$ cat src/rtl/matrix_input_parser_if.sv
`default_nettype none
// ============================================================================
// Module   : matrix_input_parser_if
// Purpose  : Token-in / matrix-out bus between the number decoder, the main
//            FSM control pulses and the matrix parser.
//            mat_out layout (matrix_t, 207 bits):
//              [206]     is_valid
//              [205:203] rows
//              [202:200] cols
//              [199:0]   cells[r][c] at bit (r*40 + c*8), 8-bit signed
// Revision : 1.0 - initial release
// ============================================================================
interface matrix_input_parser_if;
  logic         start;
  logic         abort;
  logic         tok_valid;
  logic [7:0]   tok_data;
  logic         tok_ready;
  logic         busy;
  logic         mat_valid;
  logic [206:0] mat_out;
  logic [4:0]   elem_cnt;
  logic         err;
  logic [1:0]   err_code;

  // Parser side
  modport slave (
    input  start, abort, tok_valid, tok_data,
    output tok_ready, busy, mat_valid, mat_out, elem_cnt, err, err_code
  );

  // Token source / controller side
  modport master (
    output start, abort, tok_valid, tok_data,
    input  tok_ready, busy, mat_valid, mat_out, elem_cnt, err, err_code
  );
endinterface
`default_nettype wire

$ cat src/rtl/matrix_input_parser.sv
`default_nettype none
// ============================================================================
// Module   : matrix_input_parser
// Purpose  : Builds one matrix from a token stream: rows, cols, then
//            rows*cols elements in row-major order. Validates dimensions and
//            element range and aborts on inactivity timeout.
// Revision : 1.0 - initial release
// ============================================================================
module matrix_input_parser #(
  parameter int                 MAX_ROWS       = 5,
  parameter int                 MAX_COLS       = 5,
  parameter logic signed [7:0]  VAL_MIN        = 8'sd0,
  parameter logic signed [7:0]  VAL_MAX        = 8'sd9,
  parameter int                 TIMEOUT_CYCLES = 1_000_000_000
) (
  input  wire logic              clk,
  input  wire logic              rst,
  matrix_input_parser_if.slave   bus
);

  localparam int CNT_W = $clog2(TIMEOUT_CYCLES + 1);
  localparam logic [CNT_W-1:0] CNT_LAST = CNT_W'(TIMEOUT_CYCLES - 1);

  localparam logic [1:0] ERR_NONE  = 2'd0;
  localparam logic [1:0] ERR_DIM   = 2'd1;
  localparam logic [1:0] ERR_RANGE = 2'd2;
  localparam logic [1:0] ERR_TMO   = 2'd3;

  typedef struct packed {
    logic                  is_valid;
    logic [2:0]            rows;
    logic [2:0]            cols;
    logic [4:0][4:0][7:0]  cells;
  } matrix_t;

  typedef enum logic [2:0] {
    S_IDLE      = 3'd0,
    S_GET_ROWS  = 3'd1,
    S_GET_COLS  = 3'd2,
    S_GET_ELEMS = 3'd3,
    S_DONE      = 3'd4,
    S_FAIL      = 3'd5
  } state_t;

  state_t           state_q, state_d;
  matrix_t          mat_q, mat_d;
  logic [4:0]       elem_cnt_q, elem_cnt_d;
  logic [1:0]       err_code_q, err_code_d;
  logic [CNT_W-1:0] tmo_cnt_q, tmo_cnt_d;
  logic [2:0]       row_q, row_d;
  logic [2:0]       col_q, col_d;

  logic              tok_ready;
  logic              accept;
  logic signed [7:0] tok_s;

  assign tok_s     = $signed(bus.tok_data);
  assign tok_ready = (state_q == S_GET_ROWS) || (state_q == S_GET_COLS) ||
                     (state_q == S_GET_ELEMS);
  assign accept    = bus.tok_valid && tok_ready;

  // State and datapath registers with synchronous reset
  always_ff @(posedge clk) begin
    if (rst) begin
      state_q    <= S_IDLE;
      mat_q      <= '0;
      elem_cnt_q <= '0;
      err_code_q <= ERR_NONE;
      tmo_cnt_q  <= '0;
      row_q      <= '0;
      col_q      <= '0;
    end else begin
      state_q    <= state_d;
      mat_q      <= mat_d;
      elem_cnt_q <= elem_cnt_d;
      err_code_q <= err_code_d;
      tmo_cnt_q  <= tmo_cnt_d;
      row_q      <= row_d;
      col_q      <= col_d;
    end
  end

  // Next-state logic: abort beats accept, accept beats timeout
  always_comb begin
    state_d    = state_q;
    mat_d      = mat_q;
    elem_cnt_d = elem_cnt_q;
    err_code_d = err_code_q;
    tmo_cnt_d  = tmo_cnt_q;
    row_d      = row_q;
    col_d      = col_q;

    unique case (state_q)
      S_IDLE: begin
        if (bus.start && !bus.abort) begin
          mat_d      = '0;
          elem_cnt_d = '0;
          err_code_d = ERR_NONE;
          tmo_cnt_d  = '0;
          row_d      = '0;
          col_d      = '0;
          state_d    = S_GET_ROWS;
        end
      end

      S_GET_ROWS, S_GET_COLS, S_GET_ELEMS: begin
        if (bus.abort) begin
          state_d = S_IDLE;
        end else if (accept) begin
          tmo_cnt_d = '0;
          if (state_q == S_GET_ROWS) begin
            if (tok_s >= 1 && tok_s <= MAX_ROWS) begin
              mat_d.rows = bus.tok_data[2:0];
              state_d    = S_GET_COLS;
            end else begin
              err_code_d = ERR_DIM;
              state_d    = S_FAIL;
            end
          end else if (state_q == S_GET_COLS) begin
            if (tok_s >= 1 && tok_s <= MAX_COLS) begin
              mat_d.cols = bus.tok_data[2:0];
              state_d    = S_GET_ELEMS;
            end else begin
              err_code_d = ERR_DIM;
              state_d    = S_FAIL;
            end
          end else begin
            if (tok_s >= VAL_MIN && tok_s <= VAL_MAX) begin
              mat_d.cells[row_q][col_q] = bus.tok_data;
              elem_cnt_d = elem_cnt_q + 5'd1;
              if (col_q == mat_q.cols - 3'd1) begin
                col_d = '0;
                if (row_q == mat_q.rows - 3'd1) begin
                  mat_d.is_valid = 1'b1;
                  state_d        = S_DONE;
                end else begin
                  row_d = row_q + 3'd1;
                end
              end else begin
                col_d = col_q + 3'd1;
              end
            end else begin
              err_code_d = ERR_RANGE;
              state_d    = S_FAIL;
            end
          end
        end else if (tmo_cnt_q == CNT_LAST) begin
          err_code_d = ERR_TMO;
          state_d    = S_FAIL;
        end else begin
          tmo_cnt_d = tmo_cnt_q + CNT_W'(1);
        end
      end

      S_DONE, S_FAIL: begin
        state_d = S_IDLE;
      end

      default: begin
        state_d = S_IDLE;
      end
    endcase
  end

  assign bus.tok_ready = tok_ready;
  assign bus.busy      = (state_q != S_IDLE);
  assign bus.mat_valid = (state_q == S_DONE);
  assign bus.err       = (state_q == S_FAIL);
  assign bus.mat_out   = mat_q;
  assign bus.elem_cnt  = elem_cnt_q;
  assign bus.err_code  = err_code_q;

endmodule
`default_nettype wire

$ cat src/flat_wrapper.sv
// flat-port wrapper written by rule: the top's interface ports become plain ports
module matrix_input_parser_flat 
#(
  parameter int                 MAX_ROWS       = 5,
  parameter int                 MAX_COLS       = 5,
  parameter logic signed [7:0]  VAL_MIN        = 8'sd0,
  parameter logic signed [7:0]  VAL_MAX        = 8'sd9,
  parameter int                 TIMEOUT_CYCLES = 1_000_000_000
)
  (clk, rst, bus_start, bus_abort, bus_tok_valid, bus_tok_data, bus_tok_ready, bus_busy, bus_mat_valid, bus_mat_out, bus_elem_cnt, bus_err, bus_err_code);
  matrix_input_parser_if bus_i ();
  input  wire logic clk;
  input  wire logic rst;
  input wire logic [$bits(bus_i.start)-1:0] bus_start;
  input wire logic [$bits(bus_i.abort)-1:0] bus_abort;
  input wire logic [$bits(bus_i.tok_valid)-1:0] bus_tok_valid;
  input wire logic [$bits(bus_i.tok_data)-1:0] bus_tok_data;
  output wire logic [$bits(bus_i.tok_ready)-1:0] bus_tok_ready;
  output wire logic [$bits(bus_i.busy)-1:0] bus_busy;
  output wire logic [$bits(bus_i.mat_valid)-1:0] bus_mat_valid;
  output wire logic [$bits(bus_i.mat_out)-1:0] bus_mat_out;
  output wire logic [$bits(bus_i.elem_cnt)-1:0] bus_elem_cnt;
  output wire logic [$bits(bus_i.err)-1:0] bus_err;
  output wire logic [$bits(bus_i.err_code)-1:0] bus_err_code;
  assign bus_i.start = bus_start;
  assign bus_i.abort = bus_abort;
  assign bus_i.tok_valid = bus_tok_valid;
  assign bus_i.tok_data = bus_tok_data;
  assign bus_tok_ready = bus_i.tok_ready;
  assign bus_busy = bus_i.busy;
  assign bus_mat_valid = bus_i.mat_valid;
  assign bus_mat_out = bus_i.mat_out;
  assign bus_elem_cnt = bus_i.elem_cnt;
  assign bus_err = bus_i.err;
  assign bus_err_code = bus_i.err_code;
  matrix_input_parser #(.MAX_ROWS(MAX_ROWS), .MAX_COLS(MAX_COLS), .VAL_MIN(VAL_MIN), .VAL_MAX(VAL_MAX), .TIMEOUT_CYCLES(TIMEOUT_CYCLES)) u_core (.clk(clk), .rst(rst), .bus(bus_i));
endmodule
$ cat config.mk
export PLATFORM = ihp-sg13g2
export DESIGN_NAME = matrix_input_parser_flat
export DESIGN_NICKNAME = d
export VERILOG_FILES = /design/src/rtl/matrix_input_parser_if.sv /design/src/rtl/matrix_input_parser.sv /design/src/flat_wrapper.sv
export SDC_FILE = /design/constraint.sdc
export NUM_CORES = 1
export LEC_CHECK = 0
export BUFFER_PORTS_ARGS = -buffer_cell sg13g2_buf_1
export CORE_ASPECT_RATIO = 1.1
export CORE_MARGIN = 25
export CORE_UTILIZATION = 29
export DETAILED_ROUTE_END_ITERATION = 10
export RECOVER_POWER = 50
export SKIP_CTS_REPAIR_TIMING = 1
export SYNTH_ARGS = -nofsm -noshare
export SYNTH_HDL_FRONTEND = slang
export SYNTH_SLANG_ARGS = --single-unit
$ cat constraint.sdc
create_clock -name clk -period 1.6 [get_ports clk]
set_input_delay 0.08 -clock clk [delete_from_list [all_inputs] [get_ports clk]]
set_output_delay 0.08 -clock clk [all_outputs]
set_load 0.05 [all_outputs]
Word-level counts from Yosys, hierarchy flattened
Cells that the tools add are included.

Input bits: 13. Output and inout port bits: 218. Bits in registers: 253. Word-level logic and storage cells: 164.

Reductions and logical operators: 21. Add/sub/neg operators: 6. Order comparisons: 8. Eq/ne operators: 26. Muxes and demuxes: 69.

Operators by type and width (count): 2-to-1 mux 207 bit (3); case mux 207 bit (2 select lines) (1); 2-to-1 mux 200 bit (2); 2-to-1 mux 203 bit (1); bitwise mux 200 bit (1); demux 40 bit (select 3 bit) (1); 2-to-1 mux 30 bit (4); 2-to-1 mux 3 bit (28); case mux 30 bit (2 select lines) (1); 2-to-1 mux 40 bit (1); adder 30 x 1 -> 30 bit (second input constant) (1); == test 30 bit (second input constant) (1); 2-to-1 mux 5 bit (6); demux 8 bit (select 3 bit) (1); case mux 3 bit (2 select lines) (3); AND reduction 9 bit (2); 2-to-1 mux 2 bit (8); != test 2 x 1 -> 1 bit (second input constant) (8); != test 7 bit (second input constant) (2); AND reduction 7 bit (2); case mux 5 bit (2 select lines) (1); >= comparator 8 x 1 -> 1 bit (second input constant) (1); >= comparator 8 x 2 -> 1 bit (second input constant) (1); less-or-equal comparator 8 x 4 -> 1 bit (second input constant) (1); other kinds (28) (49).

Depth between registers and ports, before layout
Gate-level depths: netlist of run 1.

Depth after elaboration: 13. Mapped depth: 11. Depth with buffers taken out: 6.

Worst setup path after synthesis of run 1
OpenSTA, ideal clock, no wires.

Path kind: flip-flop to flip-flop. Start: register u_core.mat_q, in the netlist u_core.bus.mat_out[202]. End: register u_core.state_q[0]. Setup time: 0.122 ns. Slack: 0.251 ns. Required time: 1.478 ns. Path buffers: 1. Clock period less this slack: 1.349 ns. Cell stages (with the launch flop): 8. Data arrival time: 1.227 ns. Cells stage by stage: dfrbpq_1 > xor2_1 > nor2_1 > a221oi_1 > buf_1 > nor2_1 > o21ai_1 > mux2_1.

Cells in the longest elaborated chain, start to end: 4.

RTL lines: from (decl) (line matrix_input_parser.sv:46) `matrix_t mat_q, mat_d;`; from (signal assigned) (line matrix_input_parser.sv:74) `mat_q <= mat_d;`; subtractor 3 x 1 -> 3 bit (line matrix_input_parser.sv:131) `if (col_q == mat_q.cols - 3'd1) begin`; == test 3 bit (line matrix_input_parser.sv:131); != test 7 bit (no source line); AND reduction 4 bit (no source line); to (signal assigned) (line matrix_input_parser.sv:73) `state_q <= state_d;`; to (decl) (line matrix_input_parser.sv:45) `state_t state_q, state_d;`.

No other way between the ends. A chain may end at the register's enable or synchronous reset.

Final worst setup path of run 1
Start: register u_core.state_q[1]. End: register u_core.mat_q, in the netlist u_core.bus.mat_out[100].

Cells in the longest elaborated chain, start to end: 6. Elaborated cells on any way between the ends: 17. Classes of those cells: 9 x eq/ne; 1 x mux; 7 x reduce/logical.

RTL lines: == test 3 x 1 -> 1 bit or == test 3 x 2 -> 1 bit (tied branches); logical OR 1 bit (2 in a row) (line matrix_input_parser.sv:58) `assign tok_ready = (state_q == S_GET_ROWS) || (state_q == S_GET_COLS) ||`; logical AND 1 bit (line matrix_input_parser.sv:60) `assign accept = bus.tok_valid && tok_ready;`; != test 2 x 1 -> 1 bit (no source line); AND reduction 7 bit (no source line).

Parallel ways exist; a longest one is shown, timed or not.

==> impl_metrics.env, run 1 <==
export IMPL_grt_pass1_vias=9068
export IMPL_power_frac_seq_pct=58.8
export IMPL_cts_buffers_inserted=41
export IMPL_top_layer_used="Metal4"
export IMPL_path_clk_slew_ns=0.03
export IMPL_grt_max_degree=9
export IMPL_dieArea_um2=97700
export IMPL_yosys_top_cells_area="dfrbpq_1, and2_1, nand3_1"
export IMPL_dpl_cell_area_um2=23640
export IMPL_via_count=8636
export IMPL_antenna_found_initial=0
export IMPL_yosys_warnings=1
export IMPL_drt_total_wl_mm=46.52
export IMPL_grt_total_usage_pct=6.154
export IMPL_synth_distinct_cells=36
export IMPL_portBuffers=230
export IMPL_yosys_register_bits=253
export IMPL_muxShareOfSynthArea_pct=0.6355
export IMPL_synth_area_um2=19990
export IMPL_wl_metal4_um=648
export IMPL_synth_simple_area_share_pct=22.19
export IMPL_synthXorXnorAreaFrac_pct=1.598
export IMPL_drv_slew=0
export IMPL_ant_nets=0
export IMPL_cts_tree="built"
export IMPL_min_period_ns=1.506
export IMPL_fmax_ghz=0.6640
export IMPL_fin_cells=1621
export IMPL_avgViaCountPerCell=5.328
export IMPL_synth_comb_area_leader="simple AND/OR/NAND/NOR gates"
export IMPL_rows=72
export IMPL_setup_viol=0
export IMPL_netlist_instances=1045
export IMPL_setup_tns_ns=0
export IMPL_diodes=0
export IMPL_synth_top_area_share_pct=62.02
export IMPL_final_nets=1635
export IMPL_final_period_utilization_pct=94.13
export IMPL_p_sw_mw=2.467
export IMPL_slew_headroom_pct=85.28
export IMPL_drv_fanout=0
export IMPL_cp_arrival_ns=1.68
export IMPL_worst_pin_slew_ns=0.3690
export IMPL_seq_area_frac_synth_pct=62.02
export IMPL_tapCellCount=0
export IMPL_drive_gt1_share_pct=6.909
export IMPL_dpl_hpwl_mm=37.79
export IMPL_first_pass_iters=4
export IMPL_hold_class="input port to flip-flop"
export IMPL_crit_path_end_kind="flip-flop"
export IMPL_share_clk_of_total_power_pct=35.5
export IMPL_worst_setup_path_type="flip-flop to flip-flop"
export IMPL_gp_routability_congestion=0.5712
export IMPL_clock_sink_count=253
export IMPL_hold_viol=0
export IMPL_clockBufferDepth=3
export IMPL_die_h_um=325.3
export IMPL_drc=0
export IMPL_p_leak_nw=2777
export IMPL_status="complete, no violations"
export IMPL_fillers=4242
export IMPL_cts_root_buffer="buf_8"
export IMPL_p_sw_share_pct=16.79
export IMPL_wl_metal3_mm=21.46
export IMPL_worstSetupStartpointType="flip-flop"
export IMPL_fp_dieW_um=300.3
export IMPL_wl_metal2_mm=24.41
export IMPL_grt_pass1_wl_mm=68.60
export IMPL_start_util_pct=29.42
export IMPL_grt_ovfl_total=0
export IMPL_finalClockSkew_ns=0.01210
export IMPL_crit_fanout=8
export IMPL_core_area_um2=67930
export IMPL_ios=231
export IMPL_power_internal_mw=12.23
export IMPL_drtIter0Drc=358
export IMPL_drv_cap=0
export IMPL_routedWlPerCell_um=28.70
export IMPL_syn2layout_area_growth_pct=27.70
export IMPL_final_area_um2=25520
export IMPL_avgSynthCellArea_um2=19.12
export IMPL_clk_latency_ns=0.30
export IMPL_vdd_drop_max_v=0.005040
export IMPL_htree_levels=3
export IMPL_dp_cells=1562
export IMPL_yosysTopAreaCell="dfrbpq_1"
export IMPL_p_per_area_nw_per_um2=575.9
export IMPL_crit_required_ns=1.77
export IMPL_p_comb_share_pct=5.7
export IMPL_synth_compound_area_share_pct=8.052
cells in the final DEF (no fill, tap or decap), types with 7 or more instances in the layout:
cell,count
nand2_1,54
buf_8,16
nor3_2,7
a21o_1,10
buf_4,8
nand4_1,21
nor3_1,12
dfrbpq_1,252
and2_1,145
a21oi_1,27
and3_1,11
or3_1,7
xor2_1,16
nand3_1,129
inv_1,22
mux2_1,7
or2_1,7
tiehi,253
o21ai_1,123
buf_2,36
nor2_1,43
buf_1,326
and4_1,8
buf_16,32
a221oi_1,7
worst max-delay path: stages (launching register included):
cell	delay [ns]
dfrbpq_1	0.21
nor2_2	0.16
a22oi_1	0.14
nor3_2	0.14
buf_8	0.12
buf_2	0.13
nand4_1	0.19
and2_1	0.19
and2_1	0.10
routing by layer:
layer	track usage (%)	up-vias
Metal1	-	4665
Metal2	14.63	3867
Metal3	10.26	104
Metal4	0.1214	0
Metal5	0	-
synth_stat cells, drive strengths merged:
cell    count
or4         1
or2         7
dfrbpq    253
a22oi       1
nand3b      6
a21oi      28
mux2        7
a221oi      7
nand4      21
nand2      55
xnor2       6
xor2       16
tiehi       1
or3         7
and3       12
a21o       10
and2      145
buf        94
inv        22
nand3     129
nand2b      5
nor3       19
and4        8
nor2b       6
o21ai     123
nor4       10
nor2       46
power by group through the flow:
stage / Combinational [mW] / Clock [mW] / Sequential, mW
2_1_floorplan: 0.533 / 0 / 8.73
3_3_place_gp: 0.803 / 0 / 8.71
3_5_place_dp: 0.809 / 0 / 8.71
4_1_cts: 0.812 / 5.31 / 8.64
5_1_grt: 0.938 / 5.57 / 8.64
6_report: 0.840 / 5.22 / 8.64
final cells by class:
cell class / instances / area [µm²] / area share (%)
Timing Repair Buffer: 376 / 2950 / 11.56
Multi-Input combinational cell: 675 / 6532 / 25.59
Sequential cell: 253 / 12400 / 48.57
Clock buffer: 42 / 1687 / 6.612
Tie cell: 253 / 1836 / 7.195
Inverter: 22 / 119.8 / 0.4692
sequential cells by signal, indices dropped and copies added (netlist names):
signal / cells
u_core.state_q: 3
u_core.bus.mat_out: 207
u_core.bus.err_code: 2
u_core.tmo_cnt_q: 30
u_core.bus.elem_cnt: 5
u_core.row_q: 3
u_core.col_q: 3
final timing paths:
check                                       start                              endpoint  slack [ns]  cells past startpoint
min reg2reg  u_core.bus.mat_out[182]$_SDFFE_PP0P_  u_core.bus.mat_out[182]$_SDFFE_PP0P_        0.27                      1
max                u_core.state_q[1]$_SDFFE_PP0P_  u_core.bus.mat_out[100]$_SDFFE_PP0P_        0.09                      8
max reg2reg        u_core.state_q[1]$_SDFFE_PP0P_  u_core.bus.mat_out[100]$_SDFFE_PP0P_        0.09                      8
min                                     bus_abort        u_core.state_q[2]$_SDFFE_PP0P_        0.08                      4
through the flow:
step	util [%]	hold WS (ns)	total power, mW	setup WS, ns
after global routing	37.57	0.06540	15.15	-0.007876
after CTS	37.28	0.04756	14.76	-0.03459
after floorplan	-	0.2156	9.259	0.2508
after global placement	34.80	0.2615	9.509	-0.06026
after detailed placement	34.80	0.2636	9.517	-0.02085
final	37.57	0.07900	14.70	0.09399
cell families (layout without fill, tap and decap cells):
group / Yosys count / in the layout
buffers and inverters: 116 / 440
DFF: 253 / 253
and+or+nand+nor: 477 / 477
other: 1 / 253
AOI/OAI and AO/OA: 169 / 169
xor gates and xnor gates: 22 / 22
muxes: 7 / 7
Power figures use the tool's default switching activity.
==> run 2: changes to the inputs <==
clock period = 1.7 ns   (was 1.6 ns; I/O delays follow)
==> impl_metrics.env, run 2 (synthesis results as in run 1) <==
export IMPL_status="complete, no violations"
export IMPL_worst_setup_path_type="flip-flop to flip-flop"
export IMPL_regArea_um2=12390
export IMPL_hold_viol=0
export IMPL_tapCellCount=0
export IMPL_syn2layout_area_growth_pct=26.21
export IMPL_setup_tns_ns=0
export IMPL_grt_use_metal2_pct=14.69
export IMPL_grt_pass1_wl_mm=67.02
export IMPL_core_area_um2=67930
export IMPL_worstSetupStartpointType="flip-flop"
export IMPL_drv_slew=0
export IMPL_grt_total_usage_pct=6.028
export IMPL_wl_metal4_um=422
export IMPL_antenna_found_initial=0
export IMPL_r2r_slack_ns=0.11
export IMPL_layout_cells_most_common_list="buf_1, dfrbpq_1, tiehi"
export IMPL_crit_end="u_core.bus.mat_out[136]$_SDFFE_PP0P_"
export IMPL_drt_total_wl_mm=45.97
export IMPL_crit_buf_inv=2
export IMPL_via_count=8506
export IMPL_crit_required_ns=1.87
export IMPL_first_pass_iters=4
export IMPL_clk_latency_ns=0.30
export IMPL_largest_reg_flops=207
export IMPL_vdd_drop_max_v=0.008106
export IMPL_min_period_ns=1.588
export IMPL_final_area_um2=25220
export IMPL_p_per_area_nw_per_um2=546.9
export IMPL_wl_metal2_mm=24.36
export IMPL_path_clk_slew_ns=0.03
export IMPL_grt_pass1_vias=8660
export IMPL_cts_tree="built"
export IMPL_clock_sink_count=253
export IMPL_crit_fanout=6
export IMPL_grtUsagemetal4_pct=0
export IMPL_dpl_cell_area_um2=23540
export IMPL_die_h_um=325.3
export IMPL_busiest_layer="Metal2"
export IMPL_avgViaCountPerCell=5.310
export IMPL_ios=231
export IMPL_crit_path_end_kind="flip-flop"
export IMPL_fin_util_pct=37.13
export IMPL_drc=0
export IMPL_drv_fanout=0
export IMPL_crit_top_cell="nand3_1"
export IMPL_crit_family="simple AND/OR/NAND/NOR gates"
export IMPL_cp_cell_sequence="inv_1 > nor3_1 > nand3_1 > buf_1 > nand3_1 > o21ai_1"
export IMPL_drtIter0Drc=312
export IMPL_final_period_utilization_pct=93.40
export IMPL_cts_buffers_inserted=41
export IMPL_grt_ovfl_total=0
export IMPL_cp_arrival_ns=1.75
export IMPL_fmax_ghz=0.6298
export IMPL_rsz0062_at_grt="no"
export IMPL_metal3_usage_pct=9.856
export IMPL_fillers=4301
export IMPL_dpl_hpwl_mm=37.17
export IMPL_dieArea_um2=97700
export IMPL_worst_pin_slew_ns=0.5733
export IMPL_r2r_start="u_core.col_q[1]$_SDFFE_PP0P_"
export IMPL_routedWlPerCell_um=28.69
export IMPL_worst_hold_slack_ns=0.07466
export IMPL_ant_nets=0
export IMPL_diodes=0
export IMPL_portBuffers=230
export IMPL_startpoint="u_core.col_q[1]$_SDFFE_PP0P_"
export IMPL_wl_metal3_mm=21.19
export IMPL_reg2reg_to="u_core.bus.mat_out[136]$_SDFFE_PP0P_"
export IMPL_htree_levels=3
export IMPL_cts_root_buffer="buf_8"
export IMPL_reg2reg_depth=6
export IMPL_hold_class="input port to flip-flop"
export IMPL_slowest_stage="nor3_1"
export IMPL_final_common_cell="buf_1"
export IMPL_final_nets=1616
export IMPL_p_leak_nw=2785
export IMPL_clockBufferDepth=3
export IMPL_worst_path_stages=6
export IMPL_dpl_worst_slack_ns=0.08557
export IMPL_setup_viol=0
export IMPL_gp_routability_congestion=0.5783
export IMPL_finalClockSkew_ns=0.01053
export IMPL_drive_gt1_share_pct=4.806
export IMPL_layout_setup_ws_ns=0.1122
export IMPL_grt_max_degree=9
export IMPL_slowest_delay_ns=0.47
export IMPL_start_util_pct=29.42
export IMPL_rows=72
export IMPL_slew_headroom_pct=77.14
export IMPL_fp_dieW_um=300.3
export IMPL_drv_cap=0
export IMPL_multi_input_comb_area_um2=6479
run 2: changes by cell type in the layout (fill, tap and decap cells not counted), sizes merged:
| cell | change |
|---|---|
| buf | -19 |
run 2: metrics by stage:
step                      cells  power [mW]
final                      1602       13.80
after floorplan            1297       8.714
after detailed placement   1559       8.946
after CTS                  1601       13.89
after global routing       1602       14.21
after global placement     1559       8.937
run 2: worst min path at each step:
stage                                                       to  cells after the start                            startpoint  slack [ns]
final                           u_core.state_q[2]$_SDFFE_PP0P_                      4                             bus_abort        0.07
after global routing            u_core.state_q[2]$_SDFFE_PP0P_                      4                             bus_abort        0.06
after CTS                       u_core.state_q[2]$_SDFFE_PP0P_                      4                             bus_abort        0.04
after detailed placement  u_core.bus.mat_out[124]$_SDFFE_PP0P_                      1  u_core.bus.mat_out[124]$_SDFFE_PP0P_        0.26
after global placement    u_core.bus.mat_out[100]$_SDFFE_PP0P_                      1  u_core.bus.mat_out[100]$_SDFFE_PP0P_        0.26
after floorplan                 u_core.state_q[2]$_SDFFE_PP0P_                      3                             bus_abort        0.22
run 2: per-layer routing:
metal / share of wire [%] / vias up
Metal1: - / 4630
Metal2: 53 / 3803
Metal5: 0 / -
Metal4: 0.92 / 0
Metal3: 46 / 73
run 2: cell type report:
class	count	share of cell area, %
Sequential cell	253	49.14
Timing Repair Buffer	357	10.73
Inverter	22	0.4748
Clock buffer	42	6.690
Multi-Input combinational cell	675	25.69
Tie cell	253	7.280
run 2: worst register-to-register path: stages, from the launching register on:
cell,delay [ns]
dfrbpq_1,0.23
inv_1,0.11
nor3_1,0.47
nand3_1,0.36
buf_1,0.17
nand3_1,0.07
o21ai_1,0.05
run 2: power breakdown:
part	total (mW)	switching (mW)	internal [mW]
sequential	8.13	0.0231	8.11
clock	4.92	1.75	3.16
combinational	0.748	0.539	0.209
total	13.8	2.32	11.5
==> run 3: changes to the inputs <==
CAP_MARGIN = 25   (was default)
clock period = 1.4 ns   (was 1.7 ns; I/O delays follow)
==> impl_metrics.env, run 3 (synthesis results as in run 1) <==
export IMPL_cp_arrival_ns=1.58
export IMPL_cp_cell_sequence="and2_2 > a22oi_1 > nor3_2 > buf_8 > buf_16 > nand4_1 > buf_4 > buf_2 > nand3_1 > o21ai_1"
export IMPL_clock_sink_count=253
export IMPL_start_util_pct=29.42
export IMPL_htree_levels=3
export IMPL_r2r_start="u_core.state_q[0]$_SDFFE_PP0P_"
export IMPL_diodes=0
export IMPL_grt_ovfl_total=0
export IMPL_via_count=8907
export IMPL_violations="setup timing"
export IMPL_hold_viol=0
export IMPL_slowest_stage="dfrbpq_2"
export IMPL_avgViaCountPerCell=5.218
export IMPL_regArea_um2=12400
export IMPL_path_clk_slew_ns=0.03
export IMPL_crit_required_ns=1.57
export IMPL_die_h_um=325.3
export IMPL_p_per_area_nw_per_um2=631.7
export IMPL_wl_metal2_mm=25.47
export IMPL_final_period_utilization_pct=100.2
export IMPL_crit_end="u_core.bus.mat_out[90]$_SDFFE_PP0P_"
export IMPL_crit_fanout=8
export IMPL_fin_util_pct=39.53
export IMPL_startpoint="u_core.state_q[0]$_SDFFE_PP0P_"
export IMPL_routedWlPerCell_um=27.79
export IMPL_setup_tns_ns=-0.003484
export IMPL_dpl_worst_slack_ns=-0.09880
export IMPL_rsz0062_at_grt="yes"
export IMPL_worst_setup_path_type="flip-flop to flip-flop"
export IMPL_layout_cells_most_common_list="buf_1, tiehi, dfrbpq_1"
export IMPL_status="finished, violations left"
export IMPL_drtIter0Drc=416
export IMPL_hold_class="input port to flip-flop"
export IMPL_first_pass_iters=4
export IMPL_min_period_ns=1.403
export IMPL_clockBufferDepth=3
export IMPL_drv_fanout=0
export IMPL_clk_latency_ns=0.30
export IMPL_dpl_hpwl_mm=38.25
export IMPL_largest_reg_flops=207
export IMPL_grt_pass1_vias=9116
export IMPL_p_sw_mw=2.850
export IMPL_cts_tree="built"
export IMPL_power_internal_mw=14.11
export IMPL_syn2layout_area_growth_pct=34.36
export IMPL_final_nets=1721
export IMPL_wl_metal4_um=325
export IMPL_reg2reg_to="u_core.bus.mat_out[90]$_SDFFE_PP0P_"
export IMPL_worst_pin_slew_ns=0.3307
export IMPL_multi_input_comb_area_um2=6594
export IMPL_fmax_ghz=0.7125
export IMPL_grt_max_degree=9
export IMPL_layout_setup_ws_ns=-0.003484
export IMPL_reg2reg_depth=10
export IMPL_tapCellCount=0
export IMPL_worstSetupStartpointType="flip-flop"
export IMPL_drv_slew=0
export IMPL_r2r_slack_ns=-0.003
export IMPL_p_leak_nw=2719
export IMPL_fp_dieW_um=300.3
export IMPL_fillers=4167
export IMPL_antenna_found_initial=0
export IMPL_p_sw_share_pct=16.80
export IMPL_worst_hold_slack_ns=0.07170
export IMPL_power_frac_seq_pct=58.2
export IMPL_wl_metal3_mm=21.65
export IMPL_final_common_cell="buf_1"
export IMPL_drv_cap=0
export IMPL_grt_total_usage_pct=6.185
export IMPL_ios=231
export IMPL_drc=0
export IMPL_crit_path_end_kind="flip-flop"
export IMPL_setup_viol=1
export IMPL_share_clk_of_total_power_pct=35.2
export IMPL_ant_nets=0
export IMPL_cts_buffers_inserted=41
export IMPL_finalClockSkew_ns=0.01071
export IMPL_core_area_um2=67930
export IMPL_gp_routability_congestion=0.5702
export IMPL_portBuffers=230
export IMPL_cts_root_buffer="buf_8"
export IMPL_dieArea_um2=97700
export IMPL_slew_headroom_pct=86.81
export IMPL_vdd_drop_max_v=0.01830
export IMPL_drive_gt1_share_pct=12.01
export IMPL_grt_pass1_wl_mm=69.32
export IMPL_drt_total_wl_mm=47.45
export IMPL_slowest_delay_ns=0.22
export IMPL_p_comb_share_pct=6.6
export IMPL_rows=72
==> run 3: cell count changes in the layout (fill, tap and decap cells not counted), sizes merged <==
cell,before,now
buf,399,504
==> run 3: worst min-delay path by stage <==
stage                                               startpoint                              endpoint  slack [ns]  cells past startpoint
after floorplan                                      bus_abort        u_core.state_q[2]$_SDFFE_PP0P_        0.21                      3
after global placement      u_core.bus.mat_out[4]$_SDFFE_PP0P_    u_core.bus.mat_out[4]$_SDFFE_PP0P_        0.26                      1
after detailed placement  u_core.bus.mat_out[135]$_SDFFE_PP0P_  u_core.bus.mat_out[135]$_SDFFE_PP0P_        0.26                      1
after CTS                                            bus_abort        u_core.state_q[2]$_SDFFE_PP0P_        0.04                      4
after global routing                                 bus_abort        u_core.state_q[2]$_SDFFE_PP0P_        0.08                      4
final                                                bus_abort        u_core.state_q[2]$_SDFFE_PP0P_        0.07                      4
==> run 3: final cells by class <==
| cell class | count | area share (%) |
|---|---|---|
| Sequential cell | 253 | 46.18 |
| Multi-Input combinational cell | 675 | 24.55 |
| Timing Repair Buffer | 462 | 15.70 |
| Tie cell | 253 | 6.838 |
| Clock buffer | 42 | 6.284 |
| Inverter | 22 | 0.4459 |
==> run 3: metrics by stage <==
| step | cells | total power [mW] | instance area (µm²) |
|---|---|---|---|
| 2_1_floorplan | 1297 | 10.58 | 21810 |
| 3_3_place_gp | 1629 | 10.95 | 24510 |
| 3_5_place_dp | 1629 | 10.96 | 24510 |
| 4_1_cts | 1671 | 16.97 | 26200 |
| 5_1_grt | 1707 | 17.46 | 26850 |
| 6_report | 1707 | 16.96 | 26850 |
==> run 3: power by group through the flow <==
stage | Clock (mW) | Combinational, mW | Sequential (mW)
6_report | 5.97 | 1.12 | 9.87
5_1_grt | 6.35 | 1.24 | 9.87
4_1_cts | 6.09 | 1.01 | 9.87
3_5_place_dp | 0 | 1.00 | 9.95
3_3_place_gp | 0 | 0.997 | 9.95
2_1_floorplan | 0 | 0.609 | 9.97
==> run 3: layer usage <==
metal / vias to the layer above / share of wire (%) / global-route usage (%)
Metal4: 0 / 0.69 / 0
Metal5: - / 0 / 0
Metal3: 74 / 46 / 10.12
Metal2: 3991 / 54 / 15.07
Metal1: 4842 / - / -
==> run 3: critical path: cells and delay by family, from the launching register on <==
family                 cells  cell delay, ns
AOI/OAI and AO/OA          2            0.13
buffers and inverters      4            0.43
DFF                        1            0.22
and+or+nand+nor            4            0.50
